## config.mk

```make
export PLATFORM = asap7
export DESIGN_NAME = spi_slv16
export DESIGN_NICKNAME = d
export VERILOG_FILES = /design/src/rtl/spi_pkg.sv /design/src/rtl/spi_sync_edge.sv /design/src/rtl/spi_slv16.sv
export SDC_FILE = /design/constraint.sdc
export NUM_CORES = 1
export LEC_CHECK = 0
export BUFFER_PORTS_ARGS = -buffer_cell BUFx2_ASAP7_75t_R
export CAP_MARGIN = 10
export CORE_ASPECT_RATIO = 1.25
export CORE_MARGIN = 0.5
export CORE_UTILIZATION = 63
export CORNER = WC
export CTS_BUF_LIST = BUFx16f_ASAP7_75t_R
export DETAILED_ROUTE_END_ITERATION = 10
export PLACE_DENSITY = 0.86
export SYNTH_ARGS = -nofsm -noshare
export SYNTH_HDL_FRONTEND = slang
export SYNTH_HIERARCHICAL = 1
export SYNTH_MINIMUM_KEEP_SIZE = 0
export SYNTH_SLANG_ARGS = --single-unit
```

## constraint.sdc

```tcl
# times in ps, capacitances in fF
create_clock -name clk -period 766 [get_ports clk]
set_input_delay 153.2 -clock clk [delete_from_list [all_inputs] [get_ports clk]]
set_output_delay 153.2 -clock clk [all_outputs]
set_load 5 [all_outputs]
```

## src/rtl/spi_pkg.sv

```systemverilog
// Shared SPI definitions: frame size, counter widths and state encodings
// for the 16-bit slave and its companion master.
package spi_pkg;
   localparam int FRAME_BITS = 16;
   localparam int CNT_W      = 5;
   localparam int MST_SCLK_DIV = 64;

   typedef enum logic [1:0] {
      IDLE  = 2'd0,
      FRONT = 2'd1,
      SHIFT = 2'd2
   } spi_state_t;

   typedef enum logic [1:0] {
      M_IDLE  = 2'd0,
      M_FRONT = 2'd1,
      M_SHIFT = 2'd2,
      M_BACK  = 2'd3
   } spi_mst_state_t;
endpackage

```

## src/rtl/spi_sync_edge.sv

```systemverilog
// Two-flop synchronizer plus history flop; rise/fall are registered one-clk pulses.
module spi_sync_edge #(
   parameter logic RST_VAL = 1'b1
) (
   input  logic clk,
   input  logic rst,
   input  logic din,
   output logic sync,
   output logic rise,
   output logic fall
);

   logic ff1, ff2, hist;

   always_ff @(posedge clk) begin
      if (rst) begin
         ff1  <= RST_VAL;
         ff2  <= RST_VAL;
         hist <= RST_VAL;
         rise <= 1'b0;
         fall <= 1'b0;
      end else begin
         ff1  <= din;
         ff2  <= ff1;
         hist <= ff2;
         rise <= ff2 & ~hist;
         fall <= ~ff2 & hist;
      end
   end

   assign sync = ff2;

endmodule

```

## src/rtl/spi_slv16.sv

```systemverilog
// SPI mode-3 slave, 16-bit frames, oversampled by clk; exchanges a buffered
// response word for the master's command word.
module spi_slv16
   import spi_pkg::*;
(
   input  logic        clk,
   input  logic        rst,
   input  logic        SS_n,
   input  logic        SCLK,
   input  logic        MOSI,
   output logic        MISO,
   input  logic [15:0] tx_data,
   input  logic        wrt_tx,
   output logic [15:0] rx_data,
   output logic        rdy,
   output logic        err,
   output logic [1:0]  state
);

   logic ss_sync, ss_rise, ss_fall;
   logic sclk_sync, sclk_rise, sclk_fall;
   logic mosi_ff1, mosi_sync;

   spi_sync_edge #(.RST_VAL(1'b1)) u_ss_sync (
      .clk(clk), .rst(rst), .din(SS_n),
      .sync(ss_sync), .rise(ss_rise), .fall(ss_fall)
   );

   spi_sync_edge #(.RST_VAL(1'b1)) u_sclk_sync (
      .clk(clk), .rst(rst), .din(SCLK),
      .sync(sclk_sync), .rise(sclk_rise), .fall(sclk_fall)
   );

   always_ff @(posedge clk) begin
      if (rst) begin
         mosi_ff1  <= 1'b0;
         mosi_sync <= 1'b0;
      end else begin
         mosi_ff1  <= MOSI;
         mosi_sync <= mosi_ff1;
      end
   end

   logic [15:0] tx_buf;

   always_ff @(posedge clk) begin
      if (rst)         tx_buf <= '0;
      else if (wrt_tx) tx_buf <= tx_data;
   end

   spi_state_t       state_q;
   logic [15:0]      shift_reg;
   logic [CNT_W-1:0] bit_cnt;
   logic [CNT_W-1:0] shift_cnt;
   logic             sample;
   logic [1:0]       hi_cnt;
   logic             armed;
   logic             frame_ok;

   // The last sampled bit never sees a trailing SCLK fall, so the 16th shift
   // is folded into the commit on SS_n rise.
   assign frame_ok = (bit_cnt == CNT_W'(FRAME_BITS)) &&
                     (shift_cnt == CNT_W'(FRAME_BITS - 1));

   always_ff @(posedge clk) begin
      if (rst) begin
         state_q   <= IDLE;
         shift_reg <= '0;
         bit_cnt   <= '0;
         shift_cnt <= '0;
         sample    <= 1'b0;
         rx_data   <= '0;
         rdy       <= 1'b0;
         err       <= 1'b0;
         hi_cnt    <= '0;
         armed     <= 1'b0;
      end else begin
         rdy <= 1'b0;
         err <= 1'b0;
         // After reset the synchronizer starts high, so a master still holding
         // SS_n low would look like a fall; only accept falls once SS_n was seen high.
         if (!ss_sync)             hi_cnt <= '0;
         else if (hi_cnt != 2'd3)  hi_cnt <= hi_cnt + 2'd1;
         armed <= armed | (hi_cnt == 2'd3);

         if (state_q != IDLE && ss_rise) begin
            state_q <= IDLE;
            if (frame_ok) begin
               rx_data <= {shift_reg[14:0], sample};
               rdy     <= 1'b1;
            end else begin
               err <= 1'b1;
            end
         end else begin
            case (state_q)
               IDLE: begin
                  if (ss_fall && armed) begin
                     shift_reg <= wrt_tx ? tx_data : tx_buf;
                     bit_cnt   <= '0;
                     shift_cnt <= '0;
                     state_q   <= FRONT;
                  end
               end
               FRONT: begin
                  if (sclk_rise) begin
                     sample  <= mosi_sync;
                     bit_cnt <= bit_cnt + 1'b1;
                     state_q <= SHIFT;
                  end
               end
               SHIFT: begin
                  if (sclk_fall) begin
                     shift_reg <= {shift_reg[14:0], sample};
                     if (shift_cnt != '1) shift_cnt <= shift_cnt + 1'b1;
                  end
                  if (sclk_rise) begin
                     sample <= mosi_sync;
                     if (bit_cnt != '1) bit_cnt <= bit_cnt + 1'b1;
                  end
               end
               default: state_q <= IDLE;
            endcase
         end
      end
   end

   assign MISO  = ~ss_sync & shift_reg[15];
   assign state = state_q;

endmodule

```

## asap7_excerpts/config.mk

```make
# Some lines of asap7/config.mk
# A value set with ?= is a default, which the design's own settings replace.
export DONT_USE_CELLS          = *x1p*_ASAP7* *xp*_ASAP7*
export DONT_USE_CELLS          += SDF* ICG*
export IO_PLACER_H             ?= M4
export IO_PLACER_V             ?= M5
export PLACE_DENSITY ?= 0.60
export MIN_ROUTING_LAYER       ?= M2
export MIN_CLK_ROUTING_LAYER   ?= M4
export MAX_ROUTING_LAYER       ?= M7
```

## asap7_excerpts/tech.lef

```lef
# Some lines of asap7/lef/asap7_tech_1x_201209.lef
LAYER M2
  TYPE ROUTING ;
  DIRECTION HORIZONTAL ;
  WIDTH 0.018 ;
  PITCH 0.045 0.036 ;
END M2
LAYER M3
  TYPE ROUTING ;
  DIRECTION VERTICAL ;
  PITCH 0.036 ;
  WIDTH 0.018 ;
END M3
LAYER M4
  TYPE ROUTING ;
  DIRECTION HORIZONTAL ;
  PITCH 0.048 ;
  WIDTH 0.024 ;
END M4
LAYER M5
  TYPE ROUTING ;
  DIRECTION VERTICAL ;
  PITCH 0.048 ;
  WIDTH 0.024 ;
END M5
LAYER M6
  TYPE ROUTING ;
  DIRECTION HORIZONTAL ;
  PITCH 0.064 ;
  WIDTH 0.032 ;
END M6
LAYER M7
  TYPE ROUTING ;
  DIRECTION VERTICAL ;
  PITCH 0.064 ;
  WIDTH 0.032 ;
  TYPE ROUTING ;
  DIRECTION VERTICAL ;
END M7
# Some lines of asap7/lef/asap7sc7p5t_28_R_1x_220121a.lef
SITE asap7sc7p5t
  CLASS CORE ;
  SIZE 0.054 BY 0.270 ;
END asap7sc7p5t
```

## asap7_excerpts/setRC.tcl

```tcl
# Some lines of asap7/setRC.tcl
# kohm/um and fF/um, for estimates until the routed wires are extracted.
set_layer_rc -layer M2 -resistance 4.62311E-02 -capacitance 1.84542E-01
set_layer_rc -layer M3 -resistance 3.63251E-02 -capacitance 1.53955E-01
set_layer_rc -layer M4 -resistance 2.03083E-02 -capacitance 1.89434E-01
set_layer_rc -layer M5 -resistance 1.93005E-02 -capacitance 1.71593E-01
set_layer_rc -layer M6 -resistance 1.18619E-02 -capacitance 1.76146E-01
set_layer_rc -layer M7 -resistance 1.25311E-02 -capacitance 1.47030E-01
set_wire_rc -signal -resistance 3.23151E-02 -capacitance 1.73323E-01
set_wire_rc -clock -resistance 5.13971E-02 -capacitance 1.44549E-01
```

## asap7_excerpts/cells.lib

```liberty
/* Parts of the Liberty data used for synthesis and timing (excerpt, values as in the source). It
   holds, for a selection of cell families, the type with the most total area after synthesis of run
   1. Some cells of the worst setup path after synthesis of run 1 are included. Some of that path's
   arcs have their delay table, with only the index points near the path's slews and loads. Further
   tables are examples, with their first few index points only. Units and nominal conditions, the
   same in each file, are given once. Other cells, attributes and tables are omitted. */
/* asap7/lib/NLDM/asap7sc7p5t_INVBUF_RVT_SS_nldm_220122.lib.gz */
library (asap7sc7p5t_INVBUF_RVT_SS_nldm_211120) {
  delay_model : table_lookup;
  capacitive_load_unit (1,ff);
  leakage_power_unit : "1pW";
  time_unit : "1ps";
  voltage_unit : "1V";
  input_threshold_pct_fall : 50;
  input_threshold_pct_rise : 50;
  nom_temperature : 100;
  nom_voltage : 0.63;
  output_threshold_pct_fall : 50;
  output_threshold_pct_rise : 50;
  slew_lower_threshold_pct_fall : 10;
  slew_lower_threshold_pct_rise : 10;
  slew_upper_threshold_pct_fall : 90;
  slew_upper_threshold_pct_rise : 90;
  operating_conditions (PVT_0P63V_100C) {
    process : 1;
    temperature : 100;
    voltage : 0.63;
  }
  lu_table_template (delay_template_7x7_x1) {
    variable_1 : input_net_transition;
    variable_2 : total_output_net_capacitance;
  }
  cell (BUFx3_ASAP7_75t_R) {
    area : 0.08748;
    pin (Y) {
      direction : output;
      function : "A";
      timing () {
        related_pin : "A";
        timing_sense : positive_unate;
        timing_type : combinational;
        cell_rise (delay_template_7x7_x1) {
          index_1 ("80, 160");
          index_2 ("2.88, 5.76, 11.52");
          values ( \
            "47.4832, 54.324, 67.0602", \
            "61.3566, 68.4197, 81.1013" \
          );
        }
      }
    }
    pin (A) {
      direction : input;
      capacitance : 0.587707;
    }
  }
}
/* asap7/lib/NLDM/asap7sc7p5t_OA_RVT_SS_nldm_211120.lib.gz */
library (asap7sc7p5t_OA_RVT_SS_nldm_211120) {
  power_lut_template (power_template_7x7_x1) {
    variable_1 : input_transition_time;
    variable_2 : total_output_net_capacitance;
  }
  cell (OA211x2_ASAP7_75t_R) {
    area : 0.11664;
    leakage_power () {
      value : 2244.72;
    }
    pin (Y) {
      direction : output;
      function : "(A1 * B * C) + (A2 * B * C)";
      internal_power () {
        related_pin : "C";
        when : "(!A1 * A2 * B)";
        rise_power (power_template_7x7_x1) {
          index_1 ("5, 10, 20");
          index_2 ("1.44, 2.88");
          values ( \
            "0.144204, 0.147983", \
            "0.143526, 0.147316", \
            "0.142332, 0.146423" \
          );
        }
      }
    }
    pin (A1) {
      direction : input;
      capacitance : 0.452518;
    }
    pin (A2) {
      direction : input;
      capacitance : 0.481403;
    }
    pin (B) {
      direction : input;
      capacitance : 0.364942;
    }
    pin (C) {
      direction : input;
      capacitance : 0.375156;
    }
  }
}
/* asap7/lib/NLDM/asap7sc7p5t_SEQ_RVT_SS_nldm_220123.lib */
library (asap7sc7p5t_SEQ_RVT_SS_nldm_220123) {
  lu_table_template (delay_template_7x7) {
    variable_1 : input_net_transition;
    variable_2 : total_output_net_capacitance;
  }
  power_lut_template (passive_power_template_7x1) {
    variable_1 : input_transition_time;
  }
  cell (DFFHQNx1_ASAP7_75t_R) {
    area : 0.2916;
    leakage_power () {
      value : 3148.24;
    }
    pin (QN) {
      direction : output;
      function : "IQN";
      timing () {
        related_pin : "CLK";
        timing_sense : non_unate;
        timing_type : rising_edge;
        cell_fall (delay_template_7x7) {
          index_1 ("5, 10");
          index_2 ("1.44, 2.88, 5.76");
          values ( \
            "77.2515, 90.3294, 109.369", \
            "79.0601, 92.1511, 111.196" \
          );
        }
      }
    }
    pin (CLK) {
      direction : input;
      capacitance : 0.446638;
      internal_power () {
        when : "(!D * !QN)";
        fall_power (passive_power_template_7x1) {
          index_1 ("5, 10, 20");
          values ( \
            "0.451302, 0.449199, 0.445102" \
          );
        }
      }
    }
    pin (D) {
      direction : input;
      capacitance : 0.524726;
    }
    ff (IQN,IQNN) {
      clocked_on : "CLK";
      next_state : "!D";
    }
  }
}
/* asap7/lib/NLDM/asap7sc7p5t_SIMPLE_RVT_SS_nldm_211120.lib.gz */
library (asap7sc7p5t_SIMPLE_RVT_SS_nldm_211120) {
  lu_table_template (delay_template_7x7_x1) {
    variable_1 : input_net_transition;
    variable_2 : total_output_net_capacitance;
  }
  cell (NAND2x1_ASAP7_75t_R) {
    area : 0.08748;
    leakage_power () {
      value : 1019.9;
    }
    pin (Y) {
      direction : output;
      function : "(!A) + (!B)";
      timing () {
        related_pin : "B";
        timing_sense : negative_unate;
        timing_type : combinational;
        cell_fall (delay_template_7x7_x1) {
          index_1 ("20, 40");
          index_2 ("0.72, 1.44");
          values ( \
            "13.6523, 17.3212", \
            "17.6222, 22.6604" \
          );
        }
      }
    }
    pin (A) {
      direction : input;
      capacitance : 0.924899;
    }
    pin (B) {
      direction : input;
      capacitance : 0.924444;
    }
  }
  cell (OR4x1_ASAP7_75t_R) {
    area : 0.10206;
    pin (Y) {
      direction : output;
      function : "(A) + (B) + (C) + (D)";
      timing () {
        related_pin : "B";
        timing_sense : positive_unate;
        timing_type : combinational;
        cell_fall (delay_template_7x7_x1) {
          index_1 ("40, 80");
          index_2 ("1.44, 2.88, 5.76");
          values ( \
            "66.5584, 76.6712, 93.4106", \
            "74.5163, 84.7357, 101.497" \
          );
        }
      }
    }
    pin (A) {
      direction : input;
      capacitance : 0.553988;
    }
    pin (B) {
      direction : input;
      capacitance : 0.50988;
    }
    pin (C) {
      direction : input;
      capacitance : 0.505853;
    }
    pin (D) {
      direction : input;
      capacitance : 0.524946;
    }
  }
}
```

# Yosys cells after proc, flatten, opt, wreduce, memory -nomap -nowiden
# Cells that the tools add are included.
# totals
register_bits	78
inputBits	22
out_inout_bits	21
wordCells	86
# op_classes
n_addsub	3
eq_ne	14
muxes	17
n_bitwise	12
reduce_logical	17
# ops
op	count
$mux W16	3
$pmux W16 S2	1
$mux W5	6
$pmux W5 S3	1
$add A5 B1 Y5 const B	2
$ne A5 B5 Y1 const B	2
$pmux W5 S2	1
$ne A2 B2 Y1 const B	4
$reduce_or A2 Y1	4
$ne A2 B1 Y1 const B	3
$not A1 Y1	6
$pmux W2 S3	1
$reduce_and A3 Y1	2
$reduce_and A6 Y1	1
$and A1 B1 Y1	5
$eq A5 B4 Y1 const B	1
$eq A5 B5 Y1 const B	1
$reduce_and A5 Y1	1
$eq A2 B2 Y1 const B	2
$mux W2	2
$reduce_and A4 Y1	1
$reduce_bool A2 Y1	2
$logic_and A1 B1 Y1	3
$reduce_bool A3 Y1	1
other kinds (6)	7

# Depth between registers and ports, before layout
# Gate-level depths: netlist of run 1.
# depth
ltp_word	4
depth_mapped	8
ltp_nobuf	6

# By module
# The synthesis of run 1 kept the hierarchy.
# modules_own_cells
mod	instances	cells_each	area_per_inst_um2	seq_area_each_um2
spi_slv16	1	349	46.146	19.829
spi_sync_edge	2	15	2.202	1.458

# Worst setup path after synthesis of run 1
# No wires, ideal clock.
# synth_path
path_type	flip-flop to flip-flop
start	reg shift_cnt[1]
end	reg rx_data[13]
setup_ps	8.2
arrival_ps	478.0
required_ps	757.8
path_slack_ps	279.7
stages_incl_launch_ff	8
path_buffers	2
period_less_slack_ps	486.3
cell_sequence	DFFHQNx1 OR4x1 OR5x1 AOI211x1 BUFx3 NAND2x1 OA211x2 BUFx3
# synth_between
elab_chain_cells	3
# synth_rtl
item	line_no	source
start, declared	spi_slv16.sv:54	logic [CNT_W-1:0] shift_cnt;
start signal, assigned	spi_slv16.sv:114	if (shift_cnt != '1) shift_cnt <= shift_cnt + 1'b1;
$eq A5 B4 Y1	spi_slv16.sv:63	(shift_cnt == CNT_W'(FRAME_BITS - 1));
$logic_and A1 B1 Y1	spi_slv16.sv:62	assign frame_ok = (bit_cnt == CNT_W'(FRAME_BITS)) &&
$reduce_and A2 Y1 (no line)	--	
end signal, assigned	spi_slv16.sv:89	rx_data <= {shift_reg[14:0], sample};
end, declared	spi_slv16.sv:14	output logic [15:0] rx_data,
# No other way between the ends.
# A chain may end at the register's enable or synchronous reset.

# Worst setup path after layout of run 1
# layout_path
start	reg shift_cnt[0]
end	reg rx_data[15]
# The elaborated chain is that of the path after synthesis.

# Cells and area after synthesis of run 1, for the excerpt's cell types
# synth_cell_usage
cell	count	area_um2
DFFHQNx1	78	22.745
OA211x2	34	3.966
NAND2x1	42	3.674
OR4x1	4	0.408
BUFx3	4	0.350
types not in the excerpt (25)	217	19.406
all cells	379	50.549

# Slew, load and delay along the worst setup path after synthesis of run 1
# No wires, ideal clock.
# synth_launch
path_type	flip-flop to flip-flop
launch_clk_at_ps	0.0
# synth_arcs
cell	arc	edge_in_out	input_transition_ps	load_fF	cell_delay_ps	t_out_ps
DFFHQNx1	CLK->QN	rise->fall	0.0	3.89	95.2	95.2
OR4x1	B->Y	fall->fall	64.4	2.42	78.4	173.6
OR5x1	C->Y	fall->fall	40.4	1.42	80.4	254.0
AOI211x1	C->Y	fall->rise	34.0	4.99	67.0	321.0
BUFx3	A->Y	rise->rise	118.0	6.14	61.9	382.8
NAND2x1	B->Y	rise->fall	37.9	0.36	14.8	397.6
OA211x2	B->Y	fall->fall	15.6	0.59	52.5	450.1
BUFx3	A->Y	fall->fall	20.1	0.52	28.0	478.0
# synth_path_end
arrival_ps	478.0
required_ps	757.8
path_slack_ps	279.7

==> parameters.txt, run 1 <==
Parameter                              Value

Status
  Run status    complete, no violations

Logic synthesis
  Nets in the synthesized netlist    approximately 400
  Fraction of synthesis flops using an asynchronous set or reset pin    0%
  YS warnings    34
  Netlist Area Pre-Place    about 50 um2
  Predominant post-synthesis flop cell    DFFHQNx1
  Synthesized flop and latch total    between 70 and 80
  Unique cell type count in the Yosys netlist    30
  Average footprint of a synthesized cell    0.133 um2
  Sequential fraction of the synthesis area    between 40 and 50%
  Syn Inst Count    379

Routing
  WL per Instance    1.53 um
  Iteration-0 DRC count of the detailed router    between 70 and 80
  Final routed DRC violation total    0
  Post-DRT Antenna Nets    0
  Total M4 wirelength after detailed routing    between 40 and 50 um
  Vias per std cell    around 6.5
  Total via count after detailed routing    ~3000
  Final Routed Wirelength    slightly above 700 um
  Number of iterations in the first detailed-routing pass    4
  M3 WL post-DR    around 350 um
  Routed length on M2    approximately 290 um

Pwr
  Clock share of power    between 40% and 50%
  Sequential power share    a little under half
  Total internal power    around 0.00017 W
  Net switching power    about 0.000044 W
  Share of total power consumed by net switching    roughly 21%
  Worst ir drop on vdd    ~0.0017 V
  Combinational share of power    under 10%
  Leak    between 700 and 800 nW
  Power density over the cells    around 3800 nW/um2

Final layout
  Fraction of final layout cells sized beyond drive strength 1    roughly two fifths
  Net count of the finished layout    between 400 and 500
  Non-Filler Cell Area, Final    between 50 and 60 um2
  Count of fill cells added during filler insertion    between 300 and 400
  Antenna Cells    0
  Final standard cell utilization of the core    between 70% and 80%
  Area delta synth->final    10.6%
  Cell Count, Final, Fillers Out    between 400 and 500

Clock network
  TritonCTS clock tree    done
  Root Driver    BUFx16f
  Clock network latency to the later pin of the worst-skew pair    ~64 ps
  Maximum number of buffers from clock root to sink    2
  Post-CTS setup repair buffer count    0
  Hold-fix buffers at CTS    0
  Clock-pin slew reported for the worst setup and hold paths after clock tree synthesis    between 10 and 15 ps
  CTS sink cnt    slightly below 80
  Quantity of gates resized following cts    0
  Total clock buffers created by CTS    9
  Number of H-tree levels    3

Floorplanning
  Number of top-level pins    43
  Die Area    roughly 99 um2
  Cell Rows    36
  Total core area    77.2 um2
  Die boundary width    around 9 um
  Starting density of the core    between 60% and 70%
  Die height    around 11 um

STA
  RSZ-0062 raised after global routing    no
  Post-route clock skew    roughly 4.4 ps
  Measured slew at the worst slew-check pin    between 200 and 300 ps
  Worst slew margin    approximately 16%
  Post-layout worst setup margin    roughly 240 ps
  Endpoints failing setup    0
  Final hold violation count    0
  Max-slew violation total from the final report    0
  Total negative slack for setup checks    0 ps
  Achievable frequency    around 1.9 GHz
  Minimum clock period after layout    522 ps
  Post-route fraction of the period consumed by the critical path    between 60% and 70%

Setup path
  Crit Path Category    reg2reg
  Critical Path Sink Type    flip-flop
  Worst Setup Start Kind    flip-flop
  Maximum fanout along the worst path    33
  Arrival time at the worst endpoint    576 ps
  Critical path data required time    around 820 ps
  Setup slack of the worst register-to-register path    ~240 ps

Placed design
  Port buffer count    between 40 and 50
  Post-DP HPWL    around 510 um
  Post-placement setup slack    around 250 ps
  Placer's final routability congestion estimate    between 0.5 and 0.6
  Placed cell count    between 400 and 500
  Post-place instance area    between 50 and 60 um2

Hold path
  Min-Delay Path Class    reg2reg

GRT
  Overflow left after global routing    0
  Global-route usage over all layers    around a tenth
  First-pass GRT wire length    about 1.2 mm
  Largest net degree at the start of global routing    34
  Via count of the first global-routing pass    around 2900

Flow run
  Max-cap violations    0
cells by family after synthesis:
family / synth area share (%)
and+or+nand+nor: 21.5
AOI/OAI and AO/OA: 22.1
adders and majority gates: 0.260
xor gates and xnor gates: 0.317
buffers and inverters: 10.8
DFF: 45.0
metrics by stage:
stage / hold slack [ps] / power [W]
after detailed placement: 68.4 / 0.000113
final: 67.3 / 0.000213
after global placement: 68.1 / 0.000113
after floorplan: 67.0 / 0.000111
after global routing: 69.9 / 0.000218
after CTS: 67.0 / 0.000214
synth_stat cells (3+ instances only):
cell / instances / area share [%]
DFFHQNx1: 78 / 45
NOR2x1: 24 / 4.2
OA21x2: 24 / 4.8
OR5x1: 3 / 0.69
AND4x1: 6 / 1.2
BUFx2: 36 / 5.2
AO21x1: 5 / 0.87
OR4x1: 4 / 0.81
OA211x2: 34 / 7.8
NAND2x1: 42 / 7.3
AND2x2: 5 / 0.87
AO32x1: 4 / 0.92
OR3x1: 3 / 0.52
OR2x2: 22 / 3.8
INVx1: 43 / 3.7
BUFx3: 4 / 0.69
AOI211x1: 17 / 5.9
AND3x1: 7 / 1.2
cells in the final DEF, fill, tap and decap left out, types with 7 or more instances in the layout:
| cell | count |
|---|---|
| OA211x2 | 34 |
| AND3x1 | 7 |
| NAND2x1 | 42 |
| OR2x2 | 22 |
| DFFHQNx1 | 78 |
| INVx1 | 43 |
| OA21x2 | 24 |
| BUFx2 | 45 |
| NOR2x1 | 24 |
| AOI211x1 | 17 |
| BUFx16f | 9 |
worst paths after layout:
check	start	endpoint	depth (start not counted)
setup / recovery	shift_cnt[0]	rx_data[15]	6
hold / removal	u_sclk_sync/ff1	u_sclk_sync/sync	1
setup reg to reg	shift_cnt[0]	rx_data[15]	6
hold reg to reg	u_sclk_sync/ff1	u_sclk_sync/sync	1
layer usage:
| layer | part of all wire (%) | GRT usage [%] | up-vias |
|---|---|---|---|
| M4 | 6.6 | 2.31 | 38 |
| M6 | 0 | 0 | 0 |
| M7 | 0 | 0 | - |
| M2 | 41 | 21.7 | 1586 |
| M5 | 3.5 | 4.36 | 0 |
| M1 | - | - | 1276 |
| M3 | 49 | 18.0 | 150 |
final cells by class:
| cell class | count | area [um2] | area share [%] |
|---|---|---|---|
| Sequential cell | 78 | 22.7 | 40.7 |
| Inverter | 47 | 2.20 | 3.94 |
| Multi-Input combinational cell | 212 | 22.3 | 39.9 |
| Clock buffer | 9 | 2.89 | 5.16 |
| Timing Repair Buffer | 45 | 3.28 | 5.87 |
| Tap cell | 72 | 2.10 | 3.75 |
| Clock inverter | 6 | 0.379 | 0.678 |
power by group through the flow:
| stage | clock network [W] | logic, W | registers [W] |
|---|---|---|---|
| floorplan | 0 | 0.00000992 | 0.000101 |
| global placement | 0 | 0.0000117 | 0.000101 |
| detailed placement | 0 | 0.0000120 | 0.000101 |
| CTS | 0.000103 | 0.0000120 | 0.0000992 |
| global route | 0.000106 | 0.0000125 | 0.0000992 |
| finish | 0.000102 | 0.0000120 | 0.0000992 |
worst max-delay path, stage by stage (launching register included):
cell and delay (ps):
DFFHQNx1 109, OR4x1 85, OR5x1 84, AOI211x1 26
BUFx2 112, NAND2x1 30, OA211x2 62
No activity file was read; power rests on OpenSTA's default activity.
==> run 2: changes to the inputs <==
--- a/config.mk
+++ b/config.mk
@@ -9,11 +9,11 @@
 export CAP_MARGIN = 10
 export CORE_ASPECT_RATIO = 1.25
 export CORE_MARGIN = 0.5
-export CORE_UTILIZATION = 63
+export CORE_UTILIZATION = 59
 export CORNER = WC
 export CTS_BUF_LIST = BUFx16f_ASAP7_75t_R
 export DETAILED_ROUTE_END_ITERATION = 10
-export PLACE_DENSITY = 0.86
+export PLACE_DENSITY = 0.82
 export SYNTH_ARGS = -nofsm -noshare
 export SYNTH_HDL_FRONTEND = slang
 export SYNTH_HIERARCHICAL = 1
==> constraint.sdc (replaced) <==
# times in ps, capacitances in fF
create_clock -name clk -period 515 [get_ports clk]
set_input_delay 103 -clock clk [delete_from_list [all_inputs] [get_ports clk]]
set_output_delay 103 -clock clk [all_outputs]
set_load 5 [all_outputs]
==> run 2 against run 1 <==
Effect of this change:
- die area grew 6.1%
- core utilization shrank 5.3 points
- final cell count grew 1.7%
- final area grew 1.2%
- critical endpoint is now rx_data[9]
- largest cell class unchanged
- largest power group unchanged
- maximum frequency grew 13%
- critical path depth is the same
- flip-flop and latch count is the same
==> parameters.txt, run 2 (synthesis results as in run 1) <==
Parameter                              Value

Status
  Run status    complete, no violations

STA
  Achievable frequency    2.16 GHz
  RSZ-0062 raised after global routing    no
  Total negative slack for setup checks    0 ps
  Max-slew violation total from the final report    0
  Post-layout worst setup margin    between 50 and 60 ps
  Post-route clock skew    around 4.6 ps
  Minimum clock period after layout    about 460 ps
  Worst slew margin    35.4%
  Post-route fraction of the period consumed by the critical path    between 80 and 90%
  Final hold violation count    0
  Measured slew at the worst slew-check pin    between 200 and 250 ps
  Endpoints failing setup    0

Final layout
  Top library cells by usage in the layout, fill and taps aside    78 x DFFHQNx1, 47 x BUFx2, 44 x INVx1
  Antenna Cells    0
  Count of fill cells added during filler insertion    around 430
  Cell Count, Final, Fillers Out    approximately 480
  Fraction of final layout cells sized beyond drive strength 1    39.2%
  Commonest non-fill, non-tap cell in the layout    DFFHQNx1
  Net count of the finished layout    between 400 and 500
  Area delta synth->final    12.0%

Floorplanning
  Die Area    around 110 um2
  Number of top-level pins    43
  Die boundary width    between 9 and 10 um
  Total core area    84.2 um2
  Cell Rows    38
  Starting density of the core    roughly three fifths
  Die height    11.3 um

Clock network
  Number of H-tree levels    3
  Root Driver    BUFx16f
  Clock-pin slew reported for the worst setup and hold paths after clock tree synthesis    15 ps
  Post-CTS setup repair buffer count    0
  TritonCTS clock tree    done
  Maximum number of buffers from clock root to sink    2
  Quantity of gates resized following cts    0
  Clock network latency to the later pin of the worst-skew pair    roughly 64 ps
  Total clock buffers created by CTS    9
  Hold-fix buffers at CTS    0
  CTS sink cnt    between 70 and 80

Placed design
  Post-placement setup slack    around 57 ps
  Port buffer count    42
  Post-DP HPWL    491 um
  Placer's final routability congestion estimate    roughly 0.52
  Placed cell count    roughly 460

Routing
  Total via count after detailed routing    just over 3000
  Post-DRT Antenna Nets    0
  Final routed DRC violation total    0
  Number of iterations in the first detailed-routing pass    4
  Iteration-0 DRC count of the detailed router    slightly below 80
  Final Routed Wirelength    about 690 um
  Vias per std cell    around 6.4
  WL per Instance    approximately 1.4 um

GRT
  Overflow left after global routing    0
  M2 demand-to-capacity share in global routing    just over 20%
  Global-route track usage on M4    under 10%
  M3 layer usage reported by global route    between 15 and 20%
  Global-route usage over all layers    8.79%
  First-pass GRT wire length    between 1 and 1.5 mm
  Via count of the first global-routing pass    around 2800
  Busiest layer in global routing    M2
  Largest net degree at the start of global routing    36

Pwr
  Sequential power share    a little under half
  Leak    722 nW
  Total internal power    roughly 0.00026 W
  Worst ir drop on vdd    0.00281 V
  Combinational share of power    under 10%
  Net switching power    0.0000655 W
  Overall power    approximately 0.00033 W
  Power density over the cells    approximately 5800 nW/um2
  Clock share of power    about 50%
  Share of total power consumed by net switching    between 20% and 30%

Setup path
  Maximum fanout along the worst path    33
  R2r startpoint    shift_cnt[2]
  Arrival time at the worst endpoint    between 500 and 600 ps
  Launching element of the worst setup path    shift_cnt[2]
  Critical Path Sink Type    flip-flop
  Critical path data required time    approximately 570 ps
  Crit Path Category    reg2reg
  Worst Setup Start Kind    flip-flop

Hold path
  Start point of the worst min-delay path    u_ss_sync/ff1
  Min-Delay Path Class    reg2reg

Flow run
  Max-cap violations    0
[run 2: final timing paths]
path / endpoint / slack [ps] / cells after the start
setup / recovery: rx_data[9] / 52 / 6
hold / removal: u_ss_sync/sync / 68 / 1
setup reg to reg: rx_data[9] / 52 / 6
hold reg to reg: u_ss_sync/sync / 68 / 1
[run 2: final cells by class]
cell class / instances / area (um2) / area share (%)
well taps: 76 / 2.22 / 3.91
multi-input cells: 212 / 22.3 / 39.5
repair buffers: 49 / 3.60 / 6.36
flip-flops and latches: 78 / 22.7 / 40.2
clock buffers: 10 / 3.21 / 5.67
clock inverters: 5 / 0.306 / 0.541
inverters: 47 / 2.20 / 3.89
[run 2: critical path, stage by stage, from the launching register on]
cell	delay, ps
DFFHQNx1	91
OR4x1	80
OR5x1	82
AOI211x1	25
BUFx3	84
NAND2x1	25
OA211x2	59
[run 2: power groups by stage]
stage	clock (W)	sequential (W)	combinational, W
floorplan	0	0.000151	0.0000145
global placement	0	0.000151	0.0000173
detailed placement	0	0.000151	0.0000175
CTS	0.000163	0.000147	0.0000175
global route	0.000168	0.000147	0.0000184
finish	0.000162	0.000147	0.0000175
[run 2: per-stage QoR]
stage / hold WS (ps) / instance area, um2 / utilization (%)
final: 68.0 / 56.6 / 67.2
after global routing: 67.4 / 56.6 / 67.2
after CTS: 67.9 / 56.6 / 67.2
after detailed placement: 68.3 / 53.1 / 63.1
after global placement: 68.6 / 53.1 / 63.1
after floorplan: 67.0 / 50.5 / -
[run 2: per-layer routing]
metal,vias to the layer above,share of wire [%],routed length [um]
M7,-,0,0
M6,0,0,0
M5,0,3.6,25
M4,29,6.1,42
M3,120,46,316
M2,1603,44,302
M1,1284,-,-
==> run 3: changes to the inputs <==
--- a/config.mk
+++ b/config.mk
@@ -14,6 +14,7 @@
 export CTS_BUF_LIST = BUFx16f_ASAP7_75t_R
 export DETAILED_ROUTE_END_ITERATION = 10
 export PLACE_DENSITY = 0.82
+export RECOVER_POWER = 25
 export SYNTH_ARGS = -nofsm -noshare
 export SYNTH_HDL_FRONTEND = slang
 export SYNTH_HIERARCHICAL = 1
==> run 3 against run 2 <==
Effect of this change:
- clock skew fell by 0.14 ps
- hold slack hardly changed
- critical path type unchanged
- largest cell class unchanged
- non-clock buffer count is the same
- highest routed layer unchanged
- wire length grew 0.58%
- critical path depth unchanged
- sequential power is essentially flat
- worst setup slack lost 0.98 ps
- maximum frequency decreased by 0.21%
- largest power group unchanged
- global-route usage stayed put
- register-to-register slack is essentially flat
- sequential share of layout area is 0.052 points higher
==> parameters.txt, run 3 (synthesis results as in run 1) <==
Parameter                              Value

Placed design
  Post-place instance area    approximately 53 um2
  Placer's final routability congestion estimate    between 0.5 and 0.6
  Post-DP HPWL    between 400 and 500 um
  Port buffer count    42
  Post-placement setup slack    roughly 57 ps

Pwr
  Sequential power share    ~45%
  Share of total power consumed by net switching    roughly a fifth
  Net switching power    ~0.000066 W
  Total internal power    0.000260 W
  Power density over the cells    5780 nW/um2
  Overall power    0.000327 W
  Worst ir drop on vdd    around 0.0028 V
  Clock share of power    49.5%
  Leak    roughly 700 nW
  Combinational share of power    approximately 5.3%

Final layout
  Count of fill cells added during filler insertion    about 430
  Top library cells by usage in the layout, fill and taps aside    78 x DFFHQNx1, 48 x BUFx2, 46 x INVx1
  Flip-flop and latch area    between 20 and 25 um2
  Non-Filler Cell Area, Final    approximately 57 um2
  Commonest non-fill, non-tap cell in the layout    DFFHQNx1
  Area delta synth->final    11.9%
  Fraction of final layout cells sized beyond drive strength 1    a little under 40%
  Antenna Cells    0
  Net count of the finished layout    ~420
  Footprint of the multi-input gates    around 22 um2

Floorplanning
  Die height    11.3 um
  Die boundary width    9.28 um
  Number of top-level pins    43
  Starting density of the core    between 60 and 70%
  Cell Rows    38
  Die Area    around 110 um2
  Total core area    84.2 um2

GRT
  Largest net degree at the start of global routing    36
  Via count of the first global-routing pass    roughly 2800
  First-pass GRT wire length    approximately 1.2 mm
  Global-route usage over all layers    around 9%
  Overflow left after global routing    0

Routing
  Vias per std cell    about 6.4
  Total via count after detailed routing    ~3000
  Number of iterations in the first detailed-routing pass    4
  Post-DRT Antenna Nets    0
  Iteration-0 DRC count of the detailed router    slightly below 80
  Final Routed Wirelength    roughly 690 um
  Final routed DRC violation total    0
  WL per Instance    about 1.4 um

STA
  Worst slew margin    10.7%
  Max-slew violation total from the final report    0
  Post-route fraction of the period consumed by the critical path    roughly 90%
  Minimum clock period after layout    around 460 ps
  Endpoints failing setup    0
  Post-route clock skew    4.48 ps
  Achievable frequency    ~2.2 GHz
  Total negative slack for setup checks    0 ps
  Measured slew at the worst slew-check pin    286 ps
  Final hold violation count    0
  Hold Slack    approximately 68 ps
  RSZ-0062 raised after global routing    no
  Post-layout worst setup margin    roughly 50 ps

Clock network
  Maximum number of buffers from clock root to sink    2
  TritonCTS clock tree    done
  Quantity of gates resized following cts    0
  Number of H-tree levels    3
  Total clock buffers created by CTS    9
  Post-CTS setup repair buffer count    0
  Clock network latency to the later pin of the worst-skew pair    about 64 ps
  Root Driver    BUFx16f
  Hold-fix buffers at CTS    0
  Clock-pin slew reported for the worst setup and hold paths after clock tree synthesis    roughly 15 ps
  CTS sink cnt    78

Setup path
  Critical Path Sink Type    flip-flop
  Maximum fanout along the worst path    33
  Arrival time at the worst endpoint    about 520 ps
  Crit Path Category    reg2reg
  Critical path data required time    570 ps
  Worst Setup Start Kind    flip-flop

Flow run
  Max-cap violations    0

Status
  Run status    complete, no violations

Hold path
  Min-Delay Path Class    reg2reg
run 3: cell type report:
type | count | area share (%)
Inverter | 47 | 3.79
Clock buffer | 10 | 5.67
Timing Repair Buffer | 49 | 6.34
Multi-Input combinational cell | 212 | 39.5
Tap cell | 76 | 3.92
Sequential cell | 78 | 40.2
Clock inverter | 5 | 0.542
run 3: per-layer routing:
layer	part of all wire (%)	global-route usage [%]	wire length, um	vias up
M1	-	-	-	1284
M2	44	20.7	302	1598
M3	46	15.5	318	130
M4	6.1	2.71	42	30
M5	3.8	4.64	26	0
M6	0	0	0	0
M7	0	0	0	-
run 3: path summary, 6_finish.rpt:
check | startpoint | to | slack [ps] | depth (start not counted)
worst max-delay path | shift_cnt[2] | rx_data[9] | 51 | 6
worst min-delay path | u_ss_sync/ff1 | u_ss_sync/sync | 68 | 1
worst max register to register | shift_cnt[2] | rx_data[9] | 51 | 6
worst min register to register | u_ss_sync/ff1 | u_ss_sync/sync | 68 | 1
run 3: critical path: stages (launching register included):
cell	delay, ps
DFFHQNx1	91
OR4x1	81
OR5x1	82
AOI211x1	25
BUFx3	85
NAND2x1	25
OA211x2	59
run 3: stage by stage:
step,util (%),std cells
after floorplan,-,379
after global placement,63.1,462
after detailed placement,63.1,462
after CTS,67.2,477
after global routing,67.1,477
final,67.1,477
run 3: power by group through the flow:
stage	sequential, W	combinational [W]	clock [W]
after floorplan	0.000151	0.0000145	0
after global placement	0.000151	0.0000173	0
after detailed placement	0.000151	0.0000175	0
after CTS	0.000147	0.0000175	0.000163
after global routing	0.000147	0.0000183	0.000168
final	0.000147	0.0000174	0.000162
